[config.mk]
export PLATFORM = ihp-sg13g2
export DESIGN_NAME = msft_dvip_i2c_tx_engine
export DESIGN_NICKNAME = d
export VERILOG_FILES = /design/src/rtl/msft_dvip_i2c_tx_engine.sv
export SDC_FILE = /design/constraint.sdc
export NUM_CORES = 1
export LEC_CHECK = 0
export BUFFER_PORTS_ARGS = -buffer_cell sg13g2_buf_2
export CAP_MARGIN = 40
export CORE_MARGIN = 25
export CORE_UTILIZATION = 50
export DETAILED_ROUTE_END_ITERATION = 6
export GPL_ROUTABILITY_DRIVEN = 1
export GPL_TIMING_DRIVEN = 1
export HOLD_SLACK_MARGIN = 0.12
export PLACE_DENSITY = 0.78
export SETUP_SLACK_MARGIN = 0.15
export SYNTH_ARGS = -nofsm -noshare
export SYNTH_HDL_FRONTEND = slang
export SYNTH_SLANG_ARGS = --single-unit
[constraint.sdc]
create_clock -name clk_i -period 1.38 [get_ports clk_i]
set_clock_uncertainty 0.15 [all_clocks]
set_input_delay 0.276 -clock clk_i [delete_from_list [all_inputs] [get_ports clk_i]]
set_output_delay 0.276 -clock clk_i [all_outputs]
set_load 0.02 [all_outputs]
[src/rtl/msft_dvip_i2c_tx_engine.sv]
//-----------------------------------------------------------------------------
// msft_dvip_i2c_tx_engine
//
// I2C master transmit engine. Pulls bytes from a show-ahead TX FIFO and
// shifts them out on an open-drain SCL/SDA pair: START, then for each byte
// 8 data bits MSB first followed by an ACK bit sampled from the target,
// then STOP. Every bit is four SCL quarter-phases of CLK_DIV clk_i cycles.
//
// Parameters
//   CLK_DIV      clk_i cycles per SCL quarter-phase (2..255)
//
// Ports
//   clk_i        system clock, rising edge
//   rstn_i       asynchronous active-low reset
//   go_i         level enable; transfers start/continue while high
//   empty_i      TX FIFO empty flag
//   rdata_i      TX FIFO head byte (show-ahead)
//   rd_o         one-cycle FIFO pop strobe, coincident with byte capture
//   scl_i/sda_i  pad sense
//   scl_oe_o     1 pulls SCL low
//   sda_oe_o     1 pulls SDA low
//   busy_o       high whenever the engine is not idle
//   byte_done_o  one-cycle pulse after each ACKed byte
//   nack_o       one-cycle pulse when a NACK is sampled
//
// Configuration macro
//   I2C_TX_CLK_STRETCH_EN  when defined, the quarter counter holds while the
//                          engine has released SCL but the pad still reads 0
//                          (target clock stretching) in DATA/ACK Q2-Q3 and
//                          STOP Q1. When undefined, scl_i is ignored.
//-----------------------------------------------------------------------------
`timescale 1ns/1ps

module msft_dvip_i2c_tx_engine #(
  parameter int CLK_DIV = 4
) (
  input  logic       clk_i,
  input  logic       rstn_i,
  input  logic       go_i,
  input  logic       empty_i,
  input  logic [7:0] rdata_i,
  output logic       rd_o,
  input  logic       scl_i,
  input  logic       sda_i,
  output logic       scl_oe_o,
  output logic       sda_oe_o,
  output logic       busy_o,
  output logic       byte_done_o,
  output logic       nack_o
);

  typedef enum logic [2:0] {
    IDLE  = 3'd0,
    START = 3'd1,
    DATA  = 3'd2,
    ACK   = 3'd3,
    STOP  = 3'd4
  } state_e;

  localparam logic [7:0] QLAST = 8'(CLK_DIV - 1);

  state_e      state_q, state_d;
  logic [7:0]  qcnt_q, qcnt_d;
  logic [1:0]  phase_q, phase_d;
  logic [2:0]  bitcnt_q, bitcnt_d;
  logic [7:0]  shreg_q, shreg_d;
  logic        ack_q, ack_d;

  logic        stretch;
  logic        qtick;

  // SCL drive depends only on state and phase, so the stretch detector can
  // look at it without creating a combinational loop through the FSM.
  always_comb begin
    scl_oe_o = 1'b0;
    case (state_q)
      DATA, ACK: scl_oe_o = ~phase_q[1];
      STOP:      scl_oe_o = (phase_q == 2'd0);
      default:   scl_oe_o = 1'b0;
    endcase
  end

`ifdef I2C_TX_CLK_STRETCH_EN
  // Target holds SCL low after we released it: freeze the quarter timer.
  assign stretch = ~scl_oe_o & ~scl_i &
                   ((((state_q == DATA) || (state_q == ACK)) && phase_q[1]) ||
                    ((state_q == STOP) && (phase_q == 2'd1)));
`else
  assign stretch = scl_i & 1'b0;
`endif

  // Last clk_i of the current quarter (never true while stretched).
  assign qtick  = (qcnt_q == QLAST) && !stretch;
  assign busy_o = (state_q != IDLE);

  always_comb begin
    state_d     = state_q;
    qcnt_d      = qcnt_q;
    phase_d     = phase_q;
    bitcnt_d    = bitcnt_q;
    shreg_d     = shreg_q;
    ack_d       = ack_q;
    rd_o        = 1'b0;
    byte_done_o = 1'b0;
    nack_o      = 1'b0;
    sda_oe_o    = 1'b0;

    if (state_q != IDLE && !stretch) begin
      qcnt_d = qtick ? 8'd0 : qcnt_q + 8'd1;
    end

    case (state_q)
      IDLE: begin
        qcnt_d  = 8'd0;
        phase_d = 2'd0;
        if (go_i && !empty_i) begin
          state_d = START;
        end
      end

      START: begin
        sda_oe_o = (phase_q == 2'd1);
        if (qtick) begin
          if (phase_q == 2'd1) begin
            phase_d  = 2'd0;
            bitcnt_d = 3'd0;
            if (!empty_i) begin
              rd_o    = 1'b1;
              shreg_d = rdata_i;
              state_d = DATA;
            end else begin
              // FIFO drained under us: close the bus rather than underrun.
              state_d = STOP;
            end
          end else begin
            phase_d = phase_q + 2'd1;
          end
        end
      end

      DATA: begin
        sda_oe_o = ~shreg_q[7];
        if (qtick) begin
          phase_d = phase_q + 2'd1;
          // Shift only at the Q3->Q0 boundary so SDA moves while SCL is low.
          if (phase_q == 2'd3) begin
            if (bitcnt_q == 3'd7) begin
              state_d = ACK;
            end else begin
              bitcnt_d = bitcnt_q + 3'd1;
              shreg_d  = {shreg_q[6:0], 1'b0};
            end
          end
        end
      end

      ACK: begin
        if (qtick) begin
          phase_d = phase_q + 2'd1;
          if (phase_q == 2'd2) begin
            ack_d = sda_i;
          end
          if (phase_q == 2'd3) begin
            if (!ack_q) begin
              byte_done_o = 1'b1;
              if (go_i && !empty_i) begin
                rd_o     = 1'b1;
                shreg_d  = rdata_i;
                bitcnt_d = 3'd0;
                state_d  = DATA;
              end else begin
                state_d = STOP;
              end
            end else begin
              nack_o  = 1'b1;
              state_d = STOP;
            end
          end
        end
      end

      STOP: begin
        sda_oe_o = (phase_q != 2'd2);
        if (qtick) begin
          if (phase_q == 2'd2) begin
            phase_d = 2'd0;
            state_d = IDLE;
          end else begin
            phase_d = phase_q + 2'd1;
          end
        end
      end

      default: begin
        state_d = IDLE;
        qcnt_d  = 8'd0;
        phase_d = 2'd0;
      end
    endcase
  end

  always_ff @(posedge clk_i or negedge rstn_i) begin
    if (!rstn_i) begin
      state_q  <= IDLE;
      qcnt_q   <= 8'd0;
      phase_q  <= 2'd0;
      bitcnt_q <= 3'd0;
      shreg_q  <= 8'd0;
      ack_q    <= 1'b0;
    end else begin
      state_q  <= state_d;
      qcnt_q   <= qcnt_d;
      phase_q  <= phase_d;
      bitcnt_q <= bitcnt_d;
      shreg_q  <= shreg_d;
      ack_q    <= ack_d;
    end
  end

endmodule

# After elaboration in Yosys (flattened, before gate mapping)
# Index checks and enable logic that the tools add are counted.
[word_totals]
reg_bits = 25
latch_bits = 0
mem_bits_rw = 0
romBits = 0
input_bits = 14
output_inout_bits = 6
memories = 0
[op_classes]
n_addsub = 3
mul = 0
div = 0
n_lt_le_gt_ge = 0
eq_ne = 26
shift = 0
mux = 62
bitwise = 2
reduce_logical = 13
[ops]
columns = ["op", "n"]
rows = [
  ["two-way mux 8 bit", 13],
  ["two-way mux 3 bit", 22],
  ["!= test 2 bit (second input constant)", 15],
  ["case mux 8 bit (3 select lines)", 1],
  ["AND reduction 10 bit", 2],
  ["two-way mux 1 bit", 15],
  ["case mux 3 bit (5 select lines)", 1],
  ["AND reduction 11 bit", 1],
  ["two-way mux 2 bit", 5],
  ["case mux 3 bit (3 select lines)", 1],
  ["adder 8 x 1 -> 8 bit (second input constant)", 1],
  ["== test 8 x 2 -> 1 bit (second input constant)", 1],
  ["== test 3 x 2 -> 1 bit (second input constant)", 2],
  ["== test 3 bit (second input constant)", 2],
  ["case mux 2 bit (3 select lines)", 1],
  ["AND reduction 3 bit", 2],
  ["nonzero test 3 bit", 2],
  ["== test 2 bit (second input constant)", 2],
  ["!= test 2 x 1 -> 1 bit (second input constant)", 2],
  ["case mux 1 bit (2 select lines)", 2],
  ["OR reduction 4 bit", 1],
  ["adder 3 x 1 -> 3 bit (second input constant)", 1],
  ["== test 3 x 1 -> 1 bit (second input constant)", 1],
  ["zero test 3 bit", 1],
  ["other kinds (8)", 9],
]

# Longest topological paths before layout
# Gate-level depths: netlist of the first run.
[depth]
ltp_word = 7
ltp_mapped = 8
depth_no_buf = 5

# Worst setup path before layout of the first run
# OpenSTA, ideal clock, no wires.
[synth_path]
path_kind = "register to output"
from = "register qcnt_q[3]"
to = "output port byte_done_o"
arrival_time_ps = 957
t_required_ps = 954
setup_slack_ps = -3
stages_incl_launch_ff = 6
cell_sequence = "dfrbpq_1 > nor4_2 > and3_1 > buf_1 > nand2_1 > nor3_1"
[synth_via]
elab_chain_len = 3
[synth_rtl]
columns = ["item", "line_no", "source"]
rows = [
  ["start: declaration", "63", "logic [7:0] qcnt_q, qcnt_d;"],
  ["start signal: assignment", "212", "qcnt_q <= qcnt_d;"],
  ["== test 8 x 2 -> 1 bit", "93", "assign qtick = (qcnt_q == QLAST) && !stretch;"],
  ["two-way mux 1 bit", "158", "if (qtick) begin"],
  ["two-way mux 1 bit", "112", "case (state_q)"],
  ["end: declaration", "48", "output logic byte_done_o,"],
]
# No other way between the ends.

# Worst setup path in the final report of the first run
[layout_path]
from = "register state_q[1]"
to = "output port scl_oe_o"
[layout_via]
elab_chain_len = 3
word_cells_on_any_way = 5
cone_classes = "eq/ne: 3; mux: 1; reduce/logical: 1"
[layout_rtl]
columns = ["item", "line_no", "source"]
rows = [
  ["start: declaration", "62", "state_e state_q, state_d;"],
  ["start signal: assignment", "211", "state_q <= state_d;"],
  ["== test 3 x 2 -> 1 bit", "76", "case (state_q)"],
  ["OR reduction 2 bit (no source line)", "-", ""],
  ["case mux 1 bit (2 select lines) *", "76", ""],
  ["end: declaration", "45", "output logic scl_oe_o,"],
]
# Mark *: on every way between the ends. The rest lies on a longest branch, timed or not.

==> results of run 1 <==
cells in the final DEF, fill, tap and decap left out, types with 2 or more instances in the layout:
cell and instances:
nand3b_1 2, xnor2_1 5, nor2b_2 4, nand2_1 9, nand3_1 13, and2_1 2
nand4_1 6, dfrbpq_2 10, nor2_2 5, xor2_1 3, a21oi_1 7, buf_2 23
inv_1 9, nand2_2 5, nor3_1 2, mux2_1 19, buf_8 4, nor2_1 11
o21ai_1 10, dfrbpq_1 15, buf_4 7, nand2b_1 6, buf_1 33, nor3_2 4
synthesized netlist by cell type (all sizes together):
library cell  instances
dfrbpq               25
mux2                 19
nor2                 16
nand2                14
nand3                13
o21ai                10
a21oi                 7
buf                   7
inv                   7
nand2b                6
nand4                 6
nor3                  6
nor2b                 5
xnor2                 5
and2                  3
xor2                  3
nand3b                2
a22oi                 1
and3                  1
nor4                  1
critical path, stage by stage, from the launching register on:
cell	delay (ns)
dfrbpq_2	0.21
buf_1	0.09
nor2_2	0.09
nand2_2	0.07
o21ai_1	0.09
nor2b_2	0.15
buf_8	0.10
metrics by stage:
step / TNS, ns / cell area (µm²) / power, W / worst slack, ns
4_1_cts: -0.331 / 3160 / 0.00311 / -0.0726
3_5_place_dp: 0 / 2880 / 0.00266 / 0.0246
6_report: -0.362 / 3300 / 0.00333 / -0.0401
5_1_grt: -1.92 / 3300 / 0.00351 / -0.132
2_1_floorplan: 0 / 2680 / 0.00238 / 0.117
3_3_place_gp: 0 / 2880 / 0.00261 / 0.0504
what timing repair did:
item | CTS | global route
setup buffers | 16 | 9
setup endpoints to repair | 20 | 23
gates resized for setup | 24 | 12
pin swaps | 12 | 10
hold endpoints to repair | 0 | 0
routing by layer:
metal / track usage / share of wire / up-vias
Metal5: 0 / 0 / -
Metal4: 0.00447 / 0.094 / 0
Metal3: 0.0596 / 0.34 / 70
Metal2: 0.136 / 0.56 / 605
Metal1: - / - / 683
kinds of logic (layout without fill, tap and decap cells):
logic type | count (synthesis) | in the layout | synth area share
AO/OA/AOI/OAI | 18 | 18 | 0.0626
XOR/XNOR | 8 | 8 | 0.0440
buffers and inverters | 14 | 77 | 0.0502
flip-flops | 25 | 25 | 0.465
multiplexers | 19 | 19 | 0.131
AND/OR/NAND/NOR | 73 | 73 | 0.248
registers in the layout, summed over array words and instances (netlist names):
name and cells:
qcnt_q 8, shreg_q 8, bitcnt_q 3, state_q 3
phase_q 2, ack_q 1
how the worst min path moves through the flow:
stage	cells past startpoint	to
after floorplan	1	qcnt_q[0]$_DFF_PN0_
after global placement	1	qcnt_q[0]$_DFF_PN0_
after detailed placement	1	qcnt_q[0]$_DFF_PN0_
after CTS	2	ack_q$_DFFE_PN0P_
after global routing	2	ack_q$_DFFE_PN0P_
final	1	qcnt_q[0]$_DFF_PN0_
report_power, final:
group,internal (W),switching [W],total [W]
clock,0.000140,0.000157,0.000297
combinational,0.000812,0.000729,0.00154
sequential,0.00134,0.000146,0.00149
layout make-up:
type,count,area (µm²),share of cell area
Clock buffer,5,72.6,0.0220
Multi-Input combinational cell,118,1350,0.409
Inverter,7,43.5,0.0132
Timing Repair Buffer,62,572,0.173
Sequential cell,25,1240,0.377
Clock inverter,3,16.3,0.00495
==> flow_metrics.tcl, run 1 <==
set metrics [dict create \
    outcome "finished with violations" \
    violations "setup timing" \
    cts_tree "done" \
    drive_above_1_share 0.295 \
    drt_drc_violations_left 0 \
    crit_arrival_ns 0.99 \
    endpoint "scl_oe_o" \
    ant_nets 0 \
    num_vias 1358 \
    crit_path_end_kind "output port" \
    dr_wl_metal4_um 500 \
    critPathLaunch "state_q[1]$_DFFE_PN0P_" \
    crit_type "reg2out" \
    syn2layout_area_growth_pct 25.1 \
    clk_latency_ns 0.19 \
    yosysWarnings 1 \
    firstDrtPassIters 4 \
    syn-cell-area_um2 2640 \
    relSlewSlack 0.909 \
    hold_viol 0 \
    yosys.area.top_type_share 0.465 \
    dp_hpwl_um 3560 \
    diodes 0 \
    grt_pass1_vias 1324 \
    fmax_ghz 0.704 \
    antenna_found_initial 0 \
    cp_max_fo 4 \
    placedCellCount 187 \
    holdWs_ns 0.139 \
    worst_pin_slew_ns 0.228 \
    fin_util 0.673 \
    die_y_um 123 \
    drv_slew 0 \
    final.period_utilization 1.03 \
    cts_hold_buffers 0 \
    drv_fanout 0 \
    setup_ws_ns -0.0401 \
    ys_ff_latch 25 \
    n_fill_cell 235 \
    gr-total-overflow 0 \
    r2r_end "shreg_q[5]$_DFFE_PN0P_" \
    setup-violations-final 13 \
    numCtsBuffers 5 \
    track_usage 0.0477 \
    cts.htree.levels 2 \
    fin_crit_ns 1.42 \
    path_clk_slew_ns 0.05 \
    port_buffers 18 \
    drt_iter0_drc 123 \
    via_per_inst 6.17 \
    initial_utilization 0.538 \
    synth_cell_types 26 \
    min_from "qcnt_q[0]$_DFF_PN0_" \
    nWellTaps 0 \
    grt_max_degree 9 \
    reg2reg_slack_ns -0.04 \
    yosys.area.top_type "dfrbpq_1" \
    num_rows 18 \
    syn-num-nets 171 \
    max-cap-violations 0 \
    power.density_nw_per_um2 1010 \
    die_area_um2 15000 \
    r2r_start "qcnt_q[6]$_DFF_PN0_" \
    routed_wl_um 5330 \
    cp.required_ns 0.95 \
    wl_per_cell_um 24.2 \
    syn_inst 157 \
    clock_sinks 25 \
    metal3_length_um 1830 \
    r2r_cells 7 \
    synth.avg_cell_area_um2 16.8 \
    synth_area_leaders "dfrbpq_1 (46%), mux2_1 (13%), nand3_1 (4.5%), nor2_1 (4.1%), nand2_1 (3.9%)" \
    hold_class "reg2reg" \
    grt_pass1_wl_um 8320 \
    drt-metal2-wl_um 3000 \
    rsz0062_at_grt "yes" \
    io_pins 20 \
    seq_area_frac_synth 0.465 \
    coreArea_um2 4900 \
    cts_root_buf "buf_4" \
    die_x_um 123 \
    ir_drop_mv 5.29 \
    final_net_count 233 \
    clk_path_buf_depth 2 \
    fin_cells 220 \
    gp_congestion 0.455 \
    cp-start-kind "flop" \
    leakagePower_nw 123 \
]
(Power assumes the default switching activity.)
==> run 2: changes to the inputs <==
--- a/config.mk
+++ b/config.mk
@@ -8,13 +8,14 @@
 export BUFFER_PORTS_ARGS = -buffer_cell sg13g2_buf_2
 export CAP_MARGIN = 40
 export CORE_MARGIN = 25
-export CORE_UTILIZATION = 50
+export CORE_UTILIZATION = 43
 export DETAILED_ROUTE_END_ITERATION = 6
 export GPL_ROUTABILITY_DRIVEN = 1
 export GPL_TIMING_DRIVEN = 1
 export HOLD_SLACK_MARGIN = 0.12
-export PLACE_DENSITY = 0.78
+export PLACE_DENSITY = 0.69
 export SETUP_SLACK_MARGIN = 0.15
 export SYNTH_ARGS = -nofsm -noshare
 export SYNTH_HDL_FRONTEND = slang
 export SYNTH_SLANG_ARGS = --single-unit
+export TNS_END_PERCENT = 50
==> flow_metrics.tcl, run 2 (synthesis gave the netlist of run 1 again) <==
set metrics [dict create \
    violations "setup timing" \
    drt_iter0_drc 67 \
    num_vias 1318 \
    drt_drc_violations_left 0 \
    die_y_um 128 \
    clock_sinks 25 \
    outcome "finished with violations" \
    cp-start-kind "flop" \
    cts_hold_buffers 0 \
    n_fill_cell 312 \
    clk_latency_ns 0.19 \
    metal3_length_um 2220 \
    final.period_utilization 1.07 \
    hold_class "in2reg" \
    min_to "ack_q$_DFFE_PN0P_" \
    fin_util 0.565 \
    drv_fanout 0 \
    rsz0062_at_grt "yes" \
    path_clk_slew_ns 0.05 \
    initial_utilization 0.448 \
    reg2reg_slack_ns 0 \
    clk_path_buf_depth 2 \
    via_per_inst 6.10 \
    ant_nets 0 \
    hold_viol 0 \
    fin_setup_tns_ns -0.206 \
    r2r_end "shreg_q[2]$_DFFE_PN0P_" \
    fin_crit_ns 1.47 \
    top_regs "qcnt_q (8), shreg_q (8)" \
    relSlewSlack 0.907 \
    r2r_start "qcnt_q[5]$_DFF_PN0_" \
    cpPeakStageDelay_ns 0.22 \
    coreArea_um2 5880 \
    io_pins 20 \
    drive_above_1_share 0.315 \
    ir_drop_mv 6.05 \
    crit_arrival_ns 1.05 \
    r2r_cells 7 \
    dp_hpwl_um 3620 \
    cp_top_family "simple AND/OR/NAND/NOR gates" \
    die_x_um 128 \
    routed_wl_um 5040 \
    slowest_stage "dfrbpq_2" \
    antenna_found_initial 0 \
    setup_ws_ns -0.0912 \
    port_buffers 18 \
    cts_tree "done" \
    drt-metal2-wl_um 2580 \
    cts.htree.levels 2 \
    max-cap-violations 0 \
    die_area_um2 16500 \
    track_usage 0.0423 \
    power.density_nw_per_um2 1010 \
    gr-total-overflow 0 \
    leakagePower_nw 182 \
    cts_root_buf "buf_4" \
    diodes 0 \
    firstDrtPassIters 4 \
    gp_congestion 0.517 \
    fmax_ghz 0.680 \
    crit_path_end_kind "output port" \
    dp_slack_ns 0.0361 \
    numCtsBuffers 5 \
    dr_wl_metal4_um 239 \
    final_net_count 229 \
    syn2layout_area_growth_pct 25.9 \
    mostFrequentLayoutCell "buf_1" \
    worst_pin_slew_ns 0.234 \
    cp.required_ns 0.95 \
    cp_max_fo 4 \
    drv_slew 0 \
    wl_per_cell_um 23.3 \
    mostFrequentLayoutCells "buf_1 (28), buf_2 (22), mux2_1 (19), dfrbpq_1 (19), nand3_1 (13)" \
    min_from "sda_i" \
    grt_pass1_wl_um 7730 \
    path_cells "buf_8 -> nor2_2 -> nand2_2 -> o21ai_1 -> nor2b_2 -> buf_2" \
    grt_max_degree 9 \
    crit_type "reg2out" \
    num_rows 20 \
    crit_buf_inv 2 \
    setup-violations-final 5 \
    hold_depth 2 \
    nWellTaps 0 \
    grt_pass1_vias 1292 \
]
==> run 2: worst max-delay path by stage <==
| stage | cells past startpoint | end | slack, ns | from |
|---|---|---|---|---|
| final | 6 | scl_oe_o | -0.09 | state_q[1]$_DFFE_PN0P_ |
| after CTS | 5 | byte_done_o | -0.08 | qcnt_q[5]$_DFF_PN0_ |
| after floorplan | 8 | shreg_q[7]$_DFFE_PN0P_ | 0.12 | phase_q[1]$_DFFE_PN0P_ |
| after global placement | 7 | rd_o | 0.05 | go_i |
| after global routing | 6 | scl_oe_o | -0.17 | state_q[1]$_DFFE_PN0P_ |
| after detailed placement | 7 | rd_o | 0.04 | go_i |
==> run 2: final cells by class <==
type / count / area [µm²] / share of cell area
Clock buffer: 5 / 72.6 / 0.0219
Timing Repair Buffer: 58 / 582 / 0.175
Clock inverter: 3 / 16.3 / 0.00492
Sequential cell: 25 / 1240 / 0.372
Multi-Input combinational cell: 118 / 1370 / 0.412
Inverter: 7 / 45.4 / 0.0137
==> run 2: power by group <==
part           internal, W  total (W)  switching, W
sequential         0.00134    0.00148      0.000140
combinational     0.000861    0.00158      0.000720
clock             0.000141   0.000300      0.000159
==> run 2: per-stage QoR <==
| step | hold slack (ns) | instance area (µm²) | cells | total power, W |
|---|---|---|---|---|
| after detailed placement | 0.135 | 2890 | 189 | 0.00267 |
| after global placement | 0.133 | 2890 | 189 | 0.00262 |
| after CTS | 0.128 | 3190 | 211 | 0.00316 |
| after global routing | 0.124 | 3320 | 216 | 0.00355 |
| final | 0.133 | 3320 | 216 | 0.00336 |
| after floorplan | 0.119 | 2680 | 157 | 0.00238 |
==> run 2: worst register-to-register path, stage delays in order, from the launching register on <==
cell      delay, ns
dfrbpq_2       0.19
nor4_2         0.15
buf_1          0.10
nand3_1        0.12
a22oi_1        0.17
nand3_1        0.12
buf_4          0.13
mux2_1         0.14
==> run 2: timing repair <==
item / 4_1_cts / 5_1_grt
endpoints found under the hold margin: 0 / 0
endpoints found under the setup margin: 21 / 22
gates resized for setup: 23 / 19
setup buffers: 14 / 5
pin swaps: 11 / 12
==> run 2: per-layer routing <==
layer   up-vias  part of all wire  GRT usage
Metal1      683                 -          -
Metal2      590              0.51      0.108
Metal3       43              0.44     0.0662
Metal4        2             0.047          0
Metal5        -           0.00079          0
